File: src/rtl/postproc_dec_if.sv
// Sample bus between the filter datapath and the post-processor.
// Signal bit order follows the datapath convention: bit 0 is the MSB.
interface postproc_dec_if #(
    parameter int DWIDTH  = 16,
    parameter int DDWIDTH = 32
);
    logic [0:DDWIDTH-1] data_in;
    logic               in_valid;
    logic               phase_clr;
    logic [0:DWIDTH-1]  data_out;
    logic               out_valid;
    logic               sat_flag;

    modport master (
        output data_in, in_valid, phase_clr,
        input  data_out, out_valid, sat_flag
    );

    modport slave (
        input  data_in, in_valid, phase_clr,
        output data_out, out_valid, sat_flag
    );
endinterface

File: src/rtl/postproc_dec.sv
// Output post-processor: decimate by DECIM, arithmetic shift by SHIFT, saturate to DWIDTH.
// Build option POSTPROC_ROUND_EN adds round-half-up before the shift; otherwise truncates.
module postproc_dec #(
    parameter int DWIDTH  = 16,
    parameter int DDWIDTH = 32,
    parameter int DECIM   = 3,
    parameter int SHIFT   = 15
) (
    input  logic           clk,
    input  logic           rst,
    postproc_dec_if.slave  bus
);
    localparam int CW = (DECIM > 1) ? $clog2(DECIM) : 1;
    localparam logic [CW-1:0] PH_ZERO = {CW{1'b0}};
    localparam logic [CW-1:0] PH_LAST = CW'(DECIM - 1);
    localparam logic [CW-1:0] PH_ONE  = (DECIM > 1) ? CW'(1) : {CW{1'b0}};

    // Clip bounds sign-extended to the widened stage-2 width.
    localparam logic signed [DDWIDTH:0] Y_MAX =
        {{(DDWIDTH-DWIDTH+1){1'b0}}, 1'b0, {(DWIDTH-1){1'b1}}};
    localparam logic signed [DDWIDTH:0] Y_MIN =
        {{(DDWIDTH-DWIDTH+2){1'b1}}, {(DWIDTH-1){1'b0}}};

    logic [CW-1:0]               phase_r;
    logic [CW-1:0]               phase_nxt_s;
    logic                        keep_s;
    logic signed [DDWIDTH-1:0]   s1_data_r;
    logic                        s1_valid_r;
    logic signed [DDWIDTH:0]     ext_s;
    logic signed [DDWIDTH:0]     rnd_s;
    logic signed [DDWIDTH:0]     y_s;
    logic [DWIDTH-1:0]           sat_data_s;
    logic                        sat_hit_s;
    logic [DWIDTH-1:0]           data_out_r;
    logic                        out_valid_r;
    logic                        sat_flag_r;

    // Keep decision and next decimation phase; phase_clr forces the current sample to phase 0.
    always_comb begin
        keep_s      = 1'b0;
        phase_nxt_s = phase_r;
        if (bus.in_valid) begin
            keep_s = (phase_r == PH_ZERO) || bus.phase_clr;
            if (bus.phase_clr) begin
                phase_nxt_s = PH_ONE;
            end else if (phase_r == PH_LAST) begin
                phase_nxt_s = PH_ZERO;
            end else begin
                phase_nxt_s = phase_r + CW'(1);
            end
        end else if (bus.phase_clr) begin
            phase_nxt_s = PH_ZERO;
        end else begin
            phase_nxt_s = phase_r;
        end
    end

    // Phase counter and stage-1 capture.
    always_ff @(posedge clk) begin
        if (rst) begin
            phase_r    <= PH_ZERO;
            s1_data_r  <= {DDWIDTH{1'b0}};
            s1_valid_r <= 1'b0;
        end else begin
            phase_r    <= phase_nxt_s;
            s1_data_r  <= bus.data_in;
            s1_valid_r <= keep_s;
        end
    end

`ifdef POSTPROC_ROUND_EN
    localparam logic signed [DDWIDTH:0] HALF =
        (SHIFT > 0) ? ((DDWIDTH+1)'(1) << ((SHIFT > 0) ? (SHIFT - 1) : 0))
                    : {(DDWIDTH+1){1'b0}};
`endif

    // Rescale in one extra bit so the rounding add cannot wrap, then clip.
    always_comb begin
        ext_s = {s1_data_r[DDWIDTH-1], s1_data_r};
`ifdef POSTPROC_ROUND_EN
        rnd_s = ext_s + HALF;
`else
        rnd_s = ext_s;
`endif
        y_s = rnd_s >>> SHIFT;
        if (y_s > Y_MAX) begin
            sat_data_s = {1'b0, {(DWIDTH-1){1'b1}}};
            sat_hit_s  = 1'b1;
        end else if (y_s < Y_MIN) begin
            sat_data_s = {1'b1, {(DWIDTH-1){1'b0}}};
            sat_hit_s  = 1'b1;
        end else begin
            sat_data_s = y_s[DWIDTH-1:0];
            sat_hit_s  = 1'b0;
        end
    end

    // Output register: data and flag hold between kept samples.
    always_ff @(posedge clk) begin
        if (rst) begin
            data_out_r  <= {DWIDTH{1'b0}};
            sat_flag_r  <= 1'b0;
            out_valid_r <= 1'b0;
        end else begin
            out_valid_r <= s1_valid_r;
            if (s1_valid_r) begin
                data_out_r <= sat_data_s;
                sat_flag_r <= sat_hit_s;
            end
        end
    end

    assign bus.data_out  = data_out_r;
    assign bus.out_valid = out_valid_r;
    assign bus.sat_flag  = sat_flag_r;
endmodule

File: src/flat_wrapper.sv
// flat-port wrapper written by rule: the top's interface ports become plain ports
module postproc_dec_flat 
#(
    parameter int DWIDTH  = 16,
    parameter int DDWIDTH = 32,
    parameter int DECIM   = 3,
    parameter int SHIFT   = 15
)
  (clk, rst, bus_data_in, bus_in_valid, bus_phase_clr, bus_data_out, bus_out_valid, bus_sat_flag);
  postproc_dec_if #(.DWIDTH(DWIDTH), .DDWIDTH(DDWIDTH)) bus_i ();
  input  logic clk;
  input  logic rst;
  input wire logic [$bits(bus_i.data_in)-1:0] bus_data_in;
  input wire logic [$bits(bus_i.in_valid)-1:0] bus_in_valid;
  input wire logic [$bits(bus_i.phase_clr)-1:0] bus_phase_clr;
  output wire logic [$bits(bus_i.data_out)-1:0] bus_data_out;
  output wire logic [$bits(bus_i.out_valid)-1:0] bus_out_valid;
  output wire logic [$bits(bus_i.sat_flag)-1:0] bus_sat_flag;
  assign bus_i.data_in = bus_data_in;
  assign bus_i.in_valid = bus_in_valid;
  assign bus_i.phase_clr = bus_phase_clr;
  assign bus_data_out = bus_i.data_out;
  assign bus_out_valid = bus_i.out_valid;
  assign bus_sat_flag = bus_i.sat_flag;
  postproc_dec #(.DWIDTH(DWIDTH), .DDWIDTH(DDWIDTH), .DECIM(DECIM), .SHIFT(SHIFT)) u_core (.clk(clk), .rst(rst), .bus(bus_i));
endmodule
File: config.mk
export PLATFORM = ihp-sg13g2
export DESIGN_NAME = postproc_dec_flat
export DESIGN_NICKNAME = d
export VERILOG_FILES = /design/src/rtl/postproc_dec_if.sv /design/src/rtl/postproc_dec.sv /design/src/flat_wrapper.sv
export SDC_FILE = /design/constraint.sdc
export NUM_CORES = 1
export LEC_CHECK = 0
export BUFFER_PORTS_ARGS = -buffer_cell sg13g2_buf_2
export CORE_ASPECT_RATIO = 1.2
export CORE_MARGIN = 20
export CORE_UTILIZATION = 46
export CTS_BUF_LIST = sg13g2_buf_8
export CTS_CLUSTER_SIZE = 8
export DETAILED_ROUTE_END_ITERATION = 16
export PLACE_DENSITY = 0.8
export SLEW_MARGIN = 20
export SYNTH_ARGS = -nofsm -noshare
export SYNTH_HDL_FRONTEND = slang
export SYNTH_SLANG_ARGS = --single-unit
File: constraint.sdc
create_clock -name clk -period 1.1 [get_ports clk]
set_input_delay 0.33 -clock clk [delete_from_list [all_inputs] [get_ports clk]]
set_output_delay 0.33 -clock clk [all_outputs]
set_load 0.02 [all_outputs]
==> results.md, run 1 <==
* Overall via count from detail_route at between 1,000 and 1,500
* Crit end category: flip-flop
* Largest cells by area after synthesis: sg13g2_dfrbpq_1 56%, sg13g2_nor2b_1 9.6%, sg13g2_a21oi_1 8.3%
* Worst R2R Setup Slack at 0.30 ns
* Inserted Clock Buffers at 9
* Pin count of the biggest net entering global routing at 9
* Sum of negative setup slack at 0 ns
* Normalized max-slew margin at between 90% and 100%
* Flop and latch count out of synthesis at 38
* Pwr dens at around 800 nW/um^2
* Max_cap viols at 0
* Via count of the first global-routing pass at 1,198
* Clock root buffer: sg13g2_buf_8
* Top cell by count, worst path: sg13g2_a21oi_1
* Endpoint required time on the critical path at 1.14 ns
* Highest cell delay on the worst timing path at approximately 0.22 ns
* Top-level port count at 54
* Estimated wirelength of the detail-placed design at approximately 3800 um
* Final routed wirelength across all metal layers at 4710 um
* Syn_area_per_cell at a little over 20 um^2
* CTS clk-pin slew, worst paths at roughly 0.030 ns
* Data arrival time at the worst-slack endpoint at between 0.8 and 0.9 ns
* Final net count at ~290
* Number of antenna violations at the first check in global routing at 0
* Die width at 117 um
* Switching share of total power at 15.6%
* Hold path depth at 2
* Combinational fraction of design power at slightly below 8%
* Max Clock Freq at between 1000 and 1500 MHz
* TritonCTS Sinks at 38
* Yosys warning total at 1
* Core Area at ~6700 um^2
* Post-CTS setup buffer count at 0
* GRT Overall Usage at ~4.5%
* Top-count cell post-synth: sg13g2_dfrbpq_1
* Average wire per standard cell at ~19 um
* Worst setup startpoint: u_core.s1_data_r[31]$_SDFF_PP0_
* First DRT Iteration DRCs at 34
* Share of the core filled with cells in the final layout at between 50% and 60%
* Crit-path max FO at 8
* Slew @ Worst Pin at approximately 0.18 ns
* Worst VDD drop at 5090 uV
* Final weighted congestion in routability-driven placement at between 0.4 and 0.5
* Number of tap cells added at floorplan at 0
* Cell type with the highest aggregate area in the netlist: sg13g2_dfrbpq_1
* Worst Setup EP: u_core.bus.data_out[10]$_SDFFE_PP0P_
* Cell breakdown of the critical path: buf_1 > nand2b_2 > a21oi_1 > a21oi_1
* Layout overhead on the synthesized area at 19.8%
* Path depth of the worst reg2reg path at 4
* Number of max-fanout violations in the final report at 0
* Internal power at ~2.7 mW
* Final-layout fill cell count at between 300 and 400
* Setup repair after global routing missed its margin: no
* Terminus of the critical flop-to-flop path: u_core.bus.data_out[10]$_SDFFE_PP0P_
* Antenna cells at 0
* Max clock buf depth at 2
* Synth top area share at between 50% and 60%
* Skew-Pair Late Insertion Delay at approximately 0.17 ns
* Hold crit path type: in2reg
* Clk_skew at around 0.0014 ns
* Sequential cell area fraction in the yosys report at a little under three fifths
* Count of buffers inserted at the top-level ports at 38
* Floorplan die height at 133 um
* Share of layout cells above drive strength 1 at a little over a quarter
* Area of the die at 15,600 um^2
* Number of distinct standard cells referenced by the synthesized netlist at 17
* Post-detailed-route DRC marker count at 0
* Slew Limit Fails at 0
* Critical setup path kind: reg2reg
* Number of iterations in the first detailed-routing pass at 4
* Main synth FF type: sg13g2_dfrbpq_1
* Crit start category: flip-flop
* CTS Hold Bufs at 0
* Number of gates resized after cts at 0
* Row cnt at 23
* Multi-input combinational cell area at 1080 um^2
* Synthesized instance count at 161
* Clock tree from TritonCTS: done
* Global-route wire length before repair at 7330 um
* Number of antenna-violating nets in the routed design at 0
* Cell with the largest stage delay on the worst path: sg13g2_dfrbpq_1
* Share of power burned in registers at a little over three fifths
* Number of vias per cell after detailed routing at ~4.7
* Switching power at 0.494 mW
* Outcome: complete, no violations
* List of most frequent post-synthesis cells: 38 x sg13g2_dfrbpq_1, 35 x sg13g2_nor2b_1, 30 x sg13g2_a21oi_1
* Post-layout minimum cycle time at 0.798 ns
* Hold Violations, Final at 0
* Sequential cell area at 1860 um^2
* CTS H-tree depth at 3
* Cell area after synthesis at about 3300 um^2
* Beginning of the worst register-to-register path: u_core.s1_data_r[31]$_SDFF_PP0_
* Overflow after GRT at 0
* LEAKAGE at roughly 190 nW
* Final period util at between 70% and 80%
* Finish-stage setup viols at 0
* Starting Density at 49.3%
* Clock share of power at 29.8%
## power by group through the flow
| stage | clock network (mW) | registers, mW | logic, mW |
|---|---|---|---|
| after floorplan | 0 | 2.02 | 0.184 |
| after global placement | 0 | 2.00 | 0.239 |
| after detailed placement | 0 | 2.00 | 0.244 |
| after CTS | 0.978 | 1.99 | 0.246 |
| after global routing | 1.03 | 1.99 | 0.270 |
| final | 0.946 | 1.98 | 0.244 |
## per-layer routing
metal   wire length [um]  global-route usage, %
Metal3              1930                   6.62
Metal2              2710                   12.1
Metal5                12                      0
Metal4                55                      0
## final cells by class
cell class | count | share of cell area, %
Sequential cell | 38 | 47.2
Timing Repair Buffer | 55 | 11.9
Clock inverter | 2 | 0.276
Tie cell | 38 | 6.99
Inverter | 1 | 0.874
Clock buffer | 9 | 5.38
Multi-Input combinational cell | 109 | 27.4
## cell usage in the layout (no fill, tap or decap)
| master | Yosys | routed |
|---|---|---|
| sg13g2_nand2b_2 | 14 | 14 |
| sg13g2_nor2b_2 | 1 | 1 |
| sg13g2_a21oi_2 | 4 | 4 |
| sg13g2_nand2_1 | 2 | 2 |
| sg13g2_o21ai_1 | 17 | 17 |
| sg13g2_inv_16 | 1 | 1 |
| sg13g2_a21oi_1 | 30 | 30 |
| sg13g2_buf_2 | 2 | 39 |
| sg13g2_tiehi | 1 | 38 |
| sg13g2_nor2b_1 | 35 | 35 |
| sg13g2_dfrbpq_1 | 38 | 38 |
| sg13g2_nand2b_1 | 2 | 2 |
| sg13g2_buf_8 | 6 | 9 |
| sg13g2_buf_1 | 0 | 16 |
| sg13g2_inv_1 | 0 | 2 |
| sg13g2_nor3_1 | 1 | 1 |
| sg13g2_nor2_1 | 3 | 3 |
## registers in the layout, indices dropped and copies added, names as in the netlist
signal,flops
u_core.bus.out_valid,1
u_core.bus.sat_flag,1
u_core.s1_data_r,17
u_core.bus.data_out,16
u_core.s1_valid_r,1
u_core.phase_r,2
## metrics by stage
step                setup slack, ns  std cells  total power, mW  hold WS (ns)  instance area (um^2)
floorplan                     0.400        198             2.20         0.281                  3560
global placement              0.218        241             2.24         0.298                  3720
detailed placement            0.196        241             2.24         0.303                  3720
CTS                           0.286        252             3.21         0.295                  3950
global route                  0.233        252             3.29         0.290                  3950
finish                        0.302        252             3.17         0.301                  3950
## logic make-up (layout without fill, tap and decap cells)
kind of cell	count (synthesis)	in the layout	synth area share (%)
AO/OA/AOI/OAI	51	51	14.7
other	1	38	0.220
flip-flops	38	38	56.5
AND/OR/NAND/NOR	58	58	18.1
buffers and inverters	13	67	10.5
## how the worst min path moves through the flow
| stage | start | slack (ns) | endpoint |
|---|---|---|---|
| floorplan | u_core.phase_r[0]$_SDFFE_PP0P_ | 0.28 | u_core.phase_r[0]$_SDFFE_PP0P_ |
| global placement | u_core.bus.data_out[0]$_SDFFE_PP0P_ | 0.30 | u_core.bus.data_out[0]$_SDFFE_PP0P_ |
| detailed placement | u_core.bus.data_out[0]$_SDFFE_PP0P_ | 0.30 | u_core.bus.data_out[0]$_SDFFE_PP0P_ |
| CTS | bus_phase_clr | 0.29 | u_core.phase_r[1]$_SDFFE_PP0P_ |
| global route | bus_phase_clr | 0.29 | u_core.phase_r[1]$_SDFFE_PP0P_ |
| finish | bus_phase_clr | 0.30 | u_core.phase_r[1]$_SDFFE_PP0P_ |
## worst max-delay path: cells and delay by family (launching register included)
kind | cells | cell delay (ns)
simple gates | 1 | 0.08
flops | 1 | 0.22
compound gates | 2 | 0.17
buf+inv | 1 | 0.20
(Power assumes the default switching activity.)
==> run 2, diff against run 1 <==
clock period = 0.8 ns   (was 1.1 ns; I/O delays follow)
==> results.md, run 2 (synthesized netlist as in run 1, its figures left out) <==
* Slew Limit Fails at 0 (unchanged)
* Area of the die at 15,600 um^2 (unchanged)
* Max reg flops at 17 (unchanged)
* Post-detailed-route DRC marker count at 0 (unchanged)
* Row cnt at 23 (unchanged)
* Data arrival time at the worst-slack endpoint at 0.76 ns (was 0.84 ns)
* Length of routed Metal4 wiring at 10 um (was 55 um)
* Number of tap cells added at floorplan at 0 (unchanged)
* Clk_skew at 0.00265 ns (was 0.00142 ns)
* Via count of the first global-routing pass at 1,301 (was 1,198)
* Highest metal used: Metal4 (was Metal5)
* Beginning of the worst register-to-register path: u_core.s1_data_r[31]$_SDFF_PP0_ (unchanged)
* Overflow after GRT at 0 (unchanged)
* Number of iterations in the first detailed-routing pass at 4 (unchanged)
* Terminating pin of the worst hold path: u_core.phase_r[1]$_SDFFE_PP0P_ (unchanged)
* Switching share of total power at 15.7% (was 15.6%)
* Cell breakdown of the critical path: buf_1 > nand2b_2 > a21oi_2 > a21oi_1 (was buf_1 > nand2b_2 > a21oi_1 > a21oi_1)
* Worst Setup Slack, final at 0.0856 ns (was 0.302 ns)
* Layout overhead on the synthesized area at 22.6% (was 19.8%)
* Slew @ Worst Pin at 0.161 ns (was 0.177 ns)
* Inst Count DP at 242 (was 241)
* LEAKAGE at 187 nW (was 193 nW)
* Core Area at 6680 um^2 (unchanged)
* Sum of negative setup slack at 0 ns (unchanged)
* Finish-stage setup viols at 0 (unchanged)
* Final period util at 89.3% (was 72.5%)
* Outcome: complete, no violations (unchanged)
* Max clock buf depth at 2 (unchanged)
* Critical setup path kind: reg2reg (unchanged)
* Number of antenna-violating nets in the routed design at 0 (unchanged)
* Normalized max-slew margin at 93.6% (was 92.9%)
* Launch point of the worst hold path: bus_phase_clr (unchanged)
* Final routed wirelength across all metal layers at 4910 um (was 4710 um)
* Top library cells by usage in the layout, fill and taps aside: 41 x sg13g2_buf_2, 38 x sg13g2_tiehi, 36 x sg13g2_dfrbpq_1 (was 39 x sg13g2_buf_2, 38 x sg13g2_dfrbpq_1, 38 x sg13g2_tiehi)
* Terminus of the critical flop-to-flop path: u_core.bus.data_out[8]$_SDFFE_PP0P_ (was u_core.bus.data_out[10]$_SDFFE_PP0P_)
* Post-CTS setup buffer count at 0 (unchanged)
* Global-route wire length before repair at 7860 um (was 7330 um)
* Count of buffers inserted at the top-level ports at 38 (unchanged)
* Critical path depth in cells at 4 (unchanged)
* Worst VDD drop at 8680 uV (was 5090 uV)
* Clock tree from TritonCTS: done (unchanged)
* Antenna cells at 0 (unchanged)
* Max Clock Freq at 1400 MHz (was 1250 MHz)
* Starting Density at 49.3% (unchanged)
* Cell with the largest stage delay on the worst path: sg13g2_dfrbpq_2 (was sg13g2_dfrbpq_1)
* Share of layout cells above drive strength 1 at 30.8% (was 27.0%)
* Top-level port count at 54 (unchanged)
* Die width at 117 um (unchanged)
* Post-route insts no fill at 253 (was 252)
* Pwr dens at 1090 nW/um^2 (was 804 nW/um^2)
* Setup repair after global routing missed its margin: no (unchanged)
* Crit end category: flip-flop (unchanged)
* Combinational fraction of design power at 8.2% (was 7.7%)
* Hold path depth at 2 (unchanged)
* Crit start category: flip-flop (unchanged)
* CP Buf/Inv Count at 1 (unchanged)
* CTS clk-pin slew, worst paths at 0.03 ns (about the same)
* Estimated wirelength of the detail-placed design at 3900 um (was 3750 um)
* Endpoint required time on the critical path at 0.85 ns (was 1.14 ns)
* Number of antenna violations at the first check in global routing at 0 (unchanged)
* Final-layout fill cell count at 367 (was 360)
* Worst R2R Setup Slack at 0.09 ns (was 0.30 ns)
* Switching power at 0.690 mW (was 0.494 mW)
* Gate family responsible for the most delay along the worst path: flip-flops (unchanged)
* GRT Overall Usage at 4.79% (was 4.50%)
* Clock share of power at 29.6% (was 29.8%)
* CTS H-tree depth at 3 (unchanged)
* Pre-CTS setup slack at 0.00947 ns (was 0.196 ns)
* Detailed-routed wire length on Metal3 at 1950 um (was 1930 um)
* First DRT Iteration DRCs at 68 (was 34)
* Post-layout minimum cycle time at 0.714 ns (was 0.798 ns)
* Total cell area at the placement stage at 3810 um^2 (was 3720 um^2)
* Final weighted congestion in routability-driven placement at 0.501 (was 0.495)
* Max_cap viols at 0 (unchanged)
* TritonCTS Sinks at 38 (unchanged)
* Path depth of the worst reg2reg path at 4 (unchanged)
* WHS at 0.213 ns (was 0.301 ns)
* Pin count of the biggest net entering global routing at 9 (unchanged)
* Final instance area at 4040 um^2 (was 3950 um^2)
* Number of max-fanout violations in the final report at 0 (unchanged)
* Inserted Clock Buffers at 9 (unchanged)
* Number of vias per cell after detailed routing at 4.67 (was 4.66)
* Total Power Consumption at 4.40 mW (was 3.17 mW)
* Crit-path max FO at 8 (unchanged)
* Share of the core filled with cells in the final layout at 60.5% (was 59.1%)
* Register ranked first by flip-flop count: u_core.s1_data_r (unchanged)
* Overall via count from detail_route at 1,181 (was 1,175)
* Worst setup startpoint: u_core.s1_data_r[31]$_SDFF_PP0_ (unchanged)
* Highest cell delay on the worst timing path at 0.23 ns (was 0.22 ns)
* Hold Violations, Final at 0 (unchanged)
* Wire length the detailed router placed on Metal2 at 2940 um (was 2710 um)
* Final net count at 289 (was 288)
* Most common library cell in the layout ignoring fill and taps: sg13g2_buf_2 (unchanged)
* Average wire per standard cell at 19.4 um (was 18.7 um)
* Floorplan die height at 133 um (unchanged)
* Clock root buffer: sg13g2_buf_8 (unchanged)
* Internal power at 3.71 mW (was 2.68 mW)
* Hold crit path type: in2reg (unchanged)
* Share of power burned in registers at 62.2% (was 62.5%)
* Skew-Pair Late Insertion Delay at 0.17 ns (about the same)
-- run 2: layout make-up --
cell class	count	area (um^2)	area share [%]
Clock inverter	2	10.9	0.269
Inverter	1	34.5	0.853
Multi-Input combinational cell	109	1080	26.8
Timing Repair Buffer	56	561	13.9
Tie cell	38	276	6.83
Sequential cell	38	1870	46.2
Clock buffer	9	212	5.25
-- run 2: power by group through the flow --
| stage | combinational [mW] | clock [mW] | sequential, mW |
|---|---|---|---|
| 3_5_place_dp | 0.360 | 0 | 2.75 |
| 5_1_grt | 0.396 | 1.40 | 2.74 |
| 3_3_place_gp | 0.350 | 0 | 2.75 |
| 2_1_floorplan | 0.253 | 0 | 2.77 |
| 6_report | 0.361 | 1.30 | 2.73 |
| 4_1_cts | 0.362 | 1.33 | 2.73 |
-- run 2: repair_timing --
action                                  CTS  global route
hold buffers                              0             0
gates resized for setup                   0             2
endpoints found under the setup margin    0            13
-- run 2: metal layers --
layer / GRT usage, % / up-vias
Metal1: - / 711
Metal2: 12.9 / 466
Metal3: 7.03 / 4
Metal4: 0 / 0
Metal5: 0 / -
-- run 2: worst max path at each step --
stage / endpoint / slack, ns
final: u_core.bus.data_out[8]$_SDFFE_PP0P_ / 0.09
after global routing: u_core.bus.data_out[14]$_SDFFE_PP0P_ / 0.03
after CTS: u_core.bus.data_out[10]$_SDFFE_PP0P_ / 0.006
after detailed placement: u_core.bus.data_out[14]$_SDFFE_PP0P_ / 0.009
after global placement: u_core.bus.data_out[10]$_SDFFE_PP0P_ / 0.04
after floorplan: u_core.bus.data_out[6]$_SDFFE_PP0P_ / 0.13
==> run 3, diff against run 2 <==
CTS_BUF_LIST = unset   (was sg13g2_buf_8)
clock period = 0.9 ns   (was 0.8 ns; I/O delays follow)
==> results.md, run 3 (synthesized netlist as in run 1, its figures left out) <==
* Outcome: complete, no violations (unchanged)
* Register ranked first by flip-flop count: u_core.s1_data_r (unchanged)
* First DRT Iteration DRCs at 40 (was 68)
* Critical setup path kind: reg2out (was reg2reg)
* CTS Hold Bufs at 0 (unchanged)
* Hold Violations, Final at 0 (unchanged)
* Inserted Clock Buffers at 9 (unchanged)
* Worst VDD drop at 13,000 uV (was 8680 uV)
* Pwr dens at 878 nW/um^2 (was 1090 nW/um^2)
* Top-level port count at 54 (unchanged)
* Data arrival time at the worst-slack endpoint at 0.52 ns (was 0.76 ns)
* TritonCTS Sinks at 38 (unchanged)
* Max Clock Freq at 1260 MHz
* Sum of negative setup slack at 0 ns (unchanged)
* Antenna cells at 0 (unchanged)
* Switching share of total power at 15.6% (was 15.7%)
* Final period util at 88.0%
* Count of buffers inserted at the top-level ports at 38 (unchanged)
* Detailed-routed wire length on Metal3 at 1870 um (was 1950 um)
* Hold crit path type: in2reg (unchanged)
* Post-detailed-route DRC marker count at 0 (unchanged)
* Via count of the first global-routing pass at 1,193 (was 1,301)
* Gate family responsible for the most delay along the worst path: flip-flops (unchanged)
* Number of antenna violations at the first check in global routing at 0 (unchanged)
* Normalized max-slew margin at 93.9% (was 93.6%)
* Number of gates resized after cts at 0 (unchanged)
* Core Area at 6680 um^2 (unchanged)
* Max clock buf depth at 2 (unchanged)
* Final net count at 290 (was 289)
* Cell breakdown of the critical path: buf_2 (was buf_1 > nand2b_2 > a21oi_2 > a21oi_1)
* CTS clk-pin slew, worst paths at 0.04 ns (was 0.03 ns)
* Crit start category: flip-flop (unchanged)
* Max_cap viols at 0 (unchanged)
* Overall via count from detail_route at 1,159 (was 1,181)
* Endpoint required time on the critical path at 0.63 ns (was 0.85 ns)
* GRT Overall Usage at 4.31% (was 4.79%)
* Estimated wirelength of the detail-placed design at 3670 um (was 3900 um)
* Post-route insts no fill at 254 (was 253)
* Finish-stage setup viols at 0 (unchanged)
* Pin count of the biggest net entering global routing at 9 (unchanged)
* LEAKAGE at 191 nW (was 187 nW)
* Post-CTS setup buffer count at 0 (unchanged)
* Final instance area at 3930 um^2 (was 4040 um^2)
* Skew-Pair Late Insertion Delay at 0.22 ns (was 0.17 ns)
* Starting Density at 49.3% (unchanged)
* Max reg flops at 17 (unchanged)
* Slew @ Worst Pin at 0.152 ns (was 0.161 ns)
* CP Buf/Inv Count at 1 (unchanged)
* Slew Limit Fails at 0 (unchanged)
* Total cell area at the placement stage at 3790 um^2 (was 3810 um^2)
* Final routed wirelength across all metal layers at 4520 um (was 4910 um)
* Number of vias per cell after detailed routing at 4.56 (was 4.67)
* CTS H-tree depth at 3 (unchanged)
* Post-layout minimum cycle time at just under 0.8 ns
* Highest cell delay on the worst timing path at 0.20 ns (was 0.23 ns)
* Number of tap cells added at floorplan at 0 (unchanged)
* Clk_skew at 0.00404 ns (was 0.00265 ns)
* Average wire per standard cell at 17.8 um (was 19.4 um)
* WHS at 0.188 ns (was 0.213 ns)
* Switching power at 0.537 mW (was 0.690 mW)
* Area of the die at 15,600 um^2 (unchanged)
* Overflow after GRT at 0 (unchanged)
* Length of routed Metal4 wiring at 6 um (was 10 um)
* Global-route wire length before repair at 7140 um (was 7860 um)
* Cell with the largest stage delay on the worst path: sg13g2_dfrbpq_1 (was sg13g2_dfrbpq_2)
* Number of max-fanout violations in the final report at 0 (unchanged)
* Crit end category: output port (was flip-flop)
* Setup repair after global routing missed its margin: no (unchanged)
* Top library cells by usage in the layout, fill and taps aside: 42 x sg13g2_buf_2, 38 x sg13g2_dfrbpq_1, 38 x sg13g2_tiehi (was 41 x sg13g2_buf_2, 38 x sg13g2_tiehi, 36 x sg13g2_dfrbpq_1)
* Number of iterations in the first detailed-routing pass at 3 (was 4)
* Layout overhead on the synthesized area at 19.4% (was 22.6%)
* Wire length the detailed router placed on Metal2 at 2640 um (was 2940 um)
* Number of antenna-violating nets in the routed design at 0 (unchanged)
* Inst Count DP at 243 (was 242)
* Internal power at 2.91 mW (was 3.71 mW)
* Row cnt at 23 (unchanged)
* Crit-path max FO at 2 (was 8)
* Clock share of power at 20.9% (was 29.6%)
* Share of power burned in registers at 70.0% (was 62.2%)
* Final weighted congestion in routability-driven placement at 0.495 (was 0.501)
* Share of layout cells above drive strength 1 at 29.1% (was 30.8%)
* Most common library cell in the layout ignoring fill and taps: sg13g2_buf_2 (unchanged)
* Combinational fraction of design power at 9.0% (was 8.2%)
* Die width at 117 um (unchanged)
* Clock root buffer: sg13g2_buf_4 (was sg13g2_buf_8)
* Clock tree from TritonCTS: done (unchanged)
* Floorplan die height at 133 um (unchanged)
## run 3: cell count changes in the layout (fill, tap and decap cells not counted)
cell,previous run,this run
sg13g2_dfrbpq_1,36,38
sg13g2_buf_4,2,9
sg13g2_buf_2,41,42
sg13g2_buf_1,9,12
sg13g2_buf_8,13,3
sg13g2_dfrbpq_2,2,0
## run 3: worst paths after layout
| path | startpoint | depth (start not counted) | slack, ns | end |
|---|---|---|---|---|
| worst max register to register | u_core.s1_data_r[31]$_SDFF_PP0_ | 5 | 0.13 | u_core.bus.data_out[15]$_SDFFE_PP0P_ |
| worst min-delay path | bus_phase_clr | 2 | 0.19 | u_core.phase_r[1]$_SDFFE_PP0P_ |
| worst min register to register | u_core.bus.data_out[0]$_SDFFE_PP0P_ | 2 | 0.31 | u_core.bus.data_out[0]$_SDFFE_PP0P_ |
| worst max-delay path | u_core.bus.data_out[6]$_SDFFE_PP0P_ | 1 | 0.11 | bus_data_out[9] |
## run 3: power by group through the flow
stage               sequential [mW]  clock (mW)  combinational [mW]
floorplan                      2.46           0               0.225
global placement               2.44           0               0.306
detailed placement             2.44           0               0.313
CTS                            2.42       0.747               0.314
global route                   2.42       0.806               0.344
finish                         2.42       0.723               0.312
## run 3: final cells by class
type | count | area [um^2]
Inverter | 1 | 34.5
Timing Repair Buffer | 57 | 539
Clock buffer | 9 | 131
Sequential cell | 38 | 1860
Clock inverter | 2 | 10.9
Tie cell | 38 | 276
Multi-Input combinational cell | 109 | 1080
Fill cell | 378 | 2740
## run 3: stage by stage
stage                     util, %  power [mW]  setup slack, ns
after floorplan                 -        2.69            0.229
after global placement       56.8        2.75           0.0966
after detailed placement     56.8        2.76           0.0879
after CTS                    58.9        3.48           0.0891
after global routing         58.9        3.57           0.0494
final                        58.9        3.45            0.108
## run 3: per-layer routing
| metal | part of all wire [%] | global-route usage (%) | vias up |
|---|---|---|---|
| Metal2 | 58 | 11.7 | 439 |
| Metal4 | 0.13 | 0 | 0 |
| Metal5 | 0 | 0 | - |
| Metal1 | - | - | 716 |
| Metal3 | 41 | 6.28 | 4 |
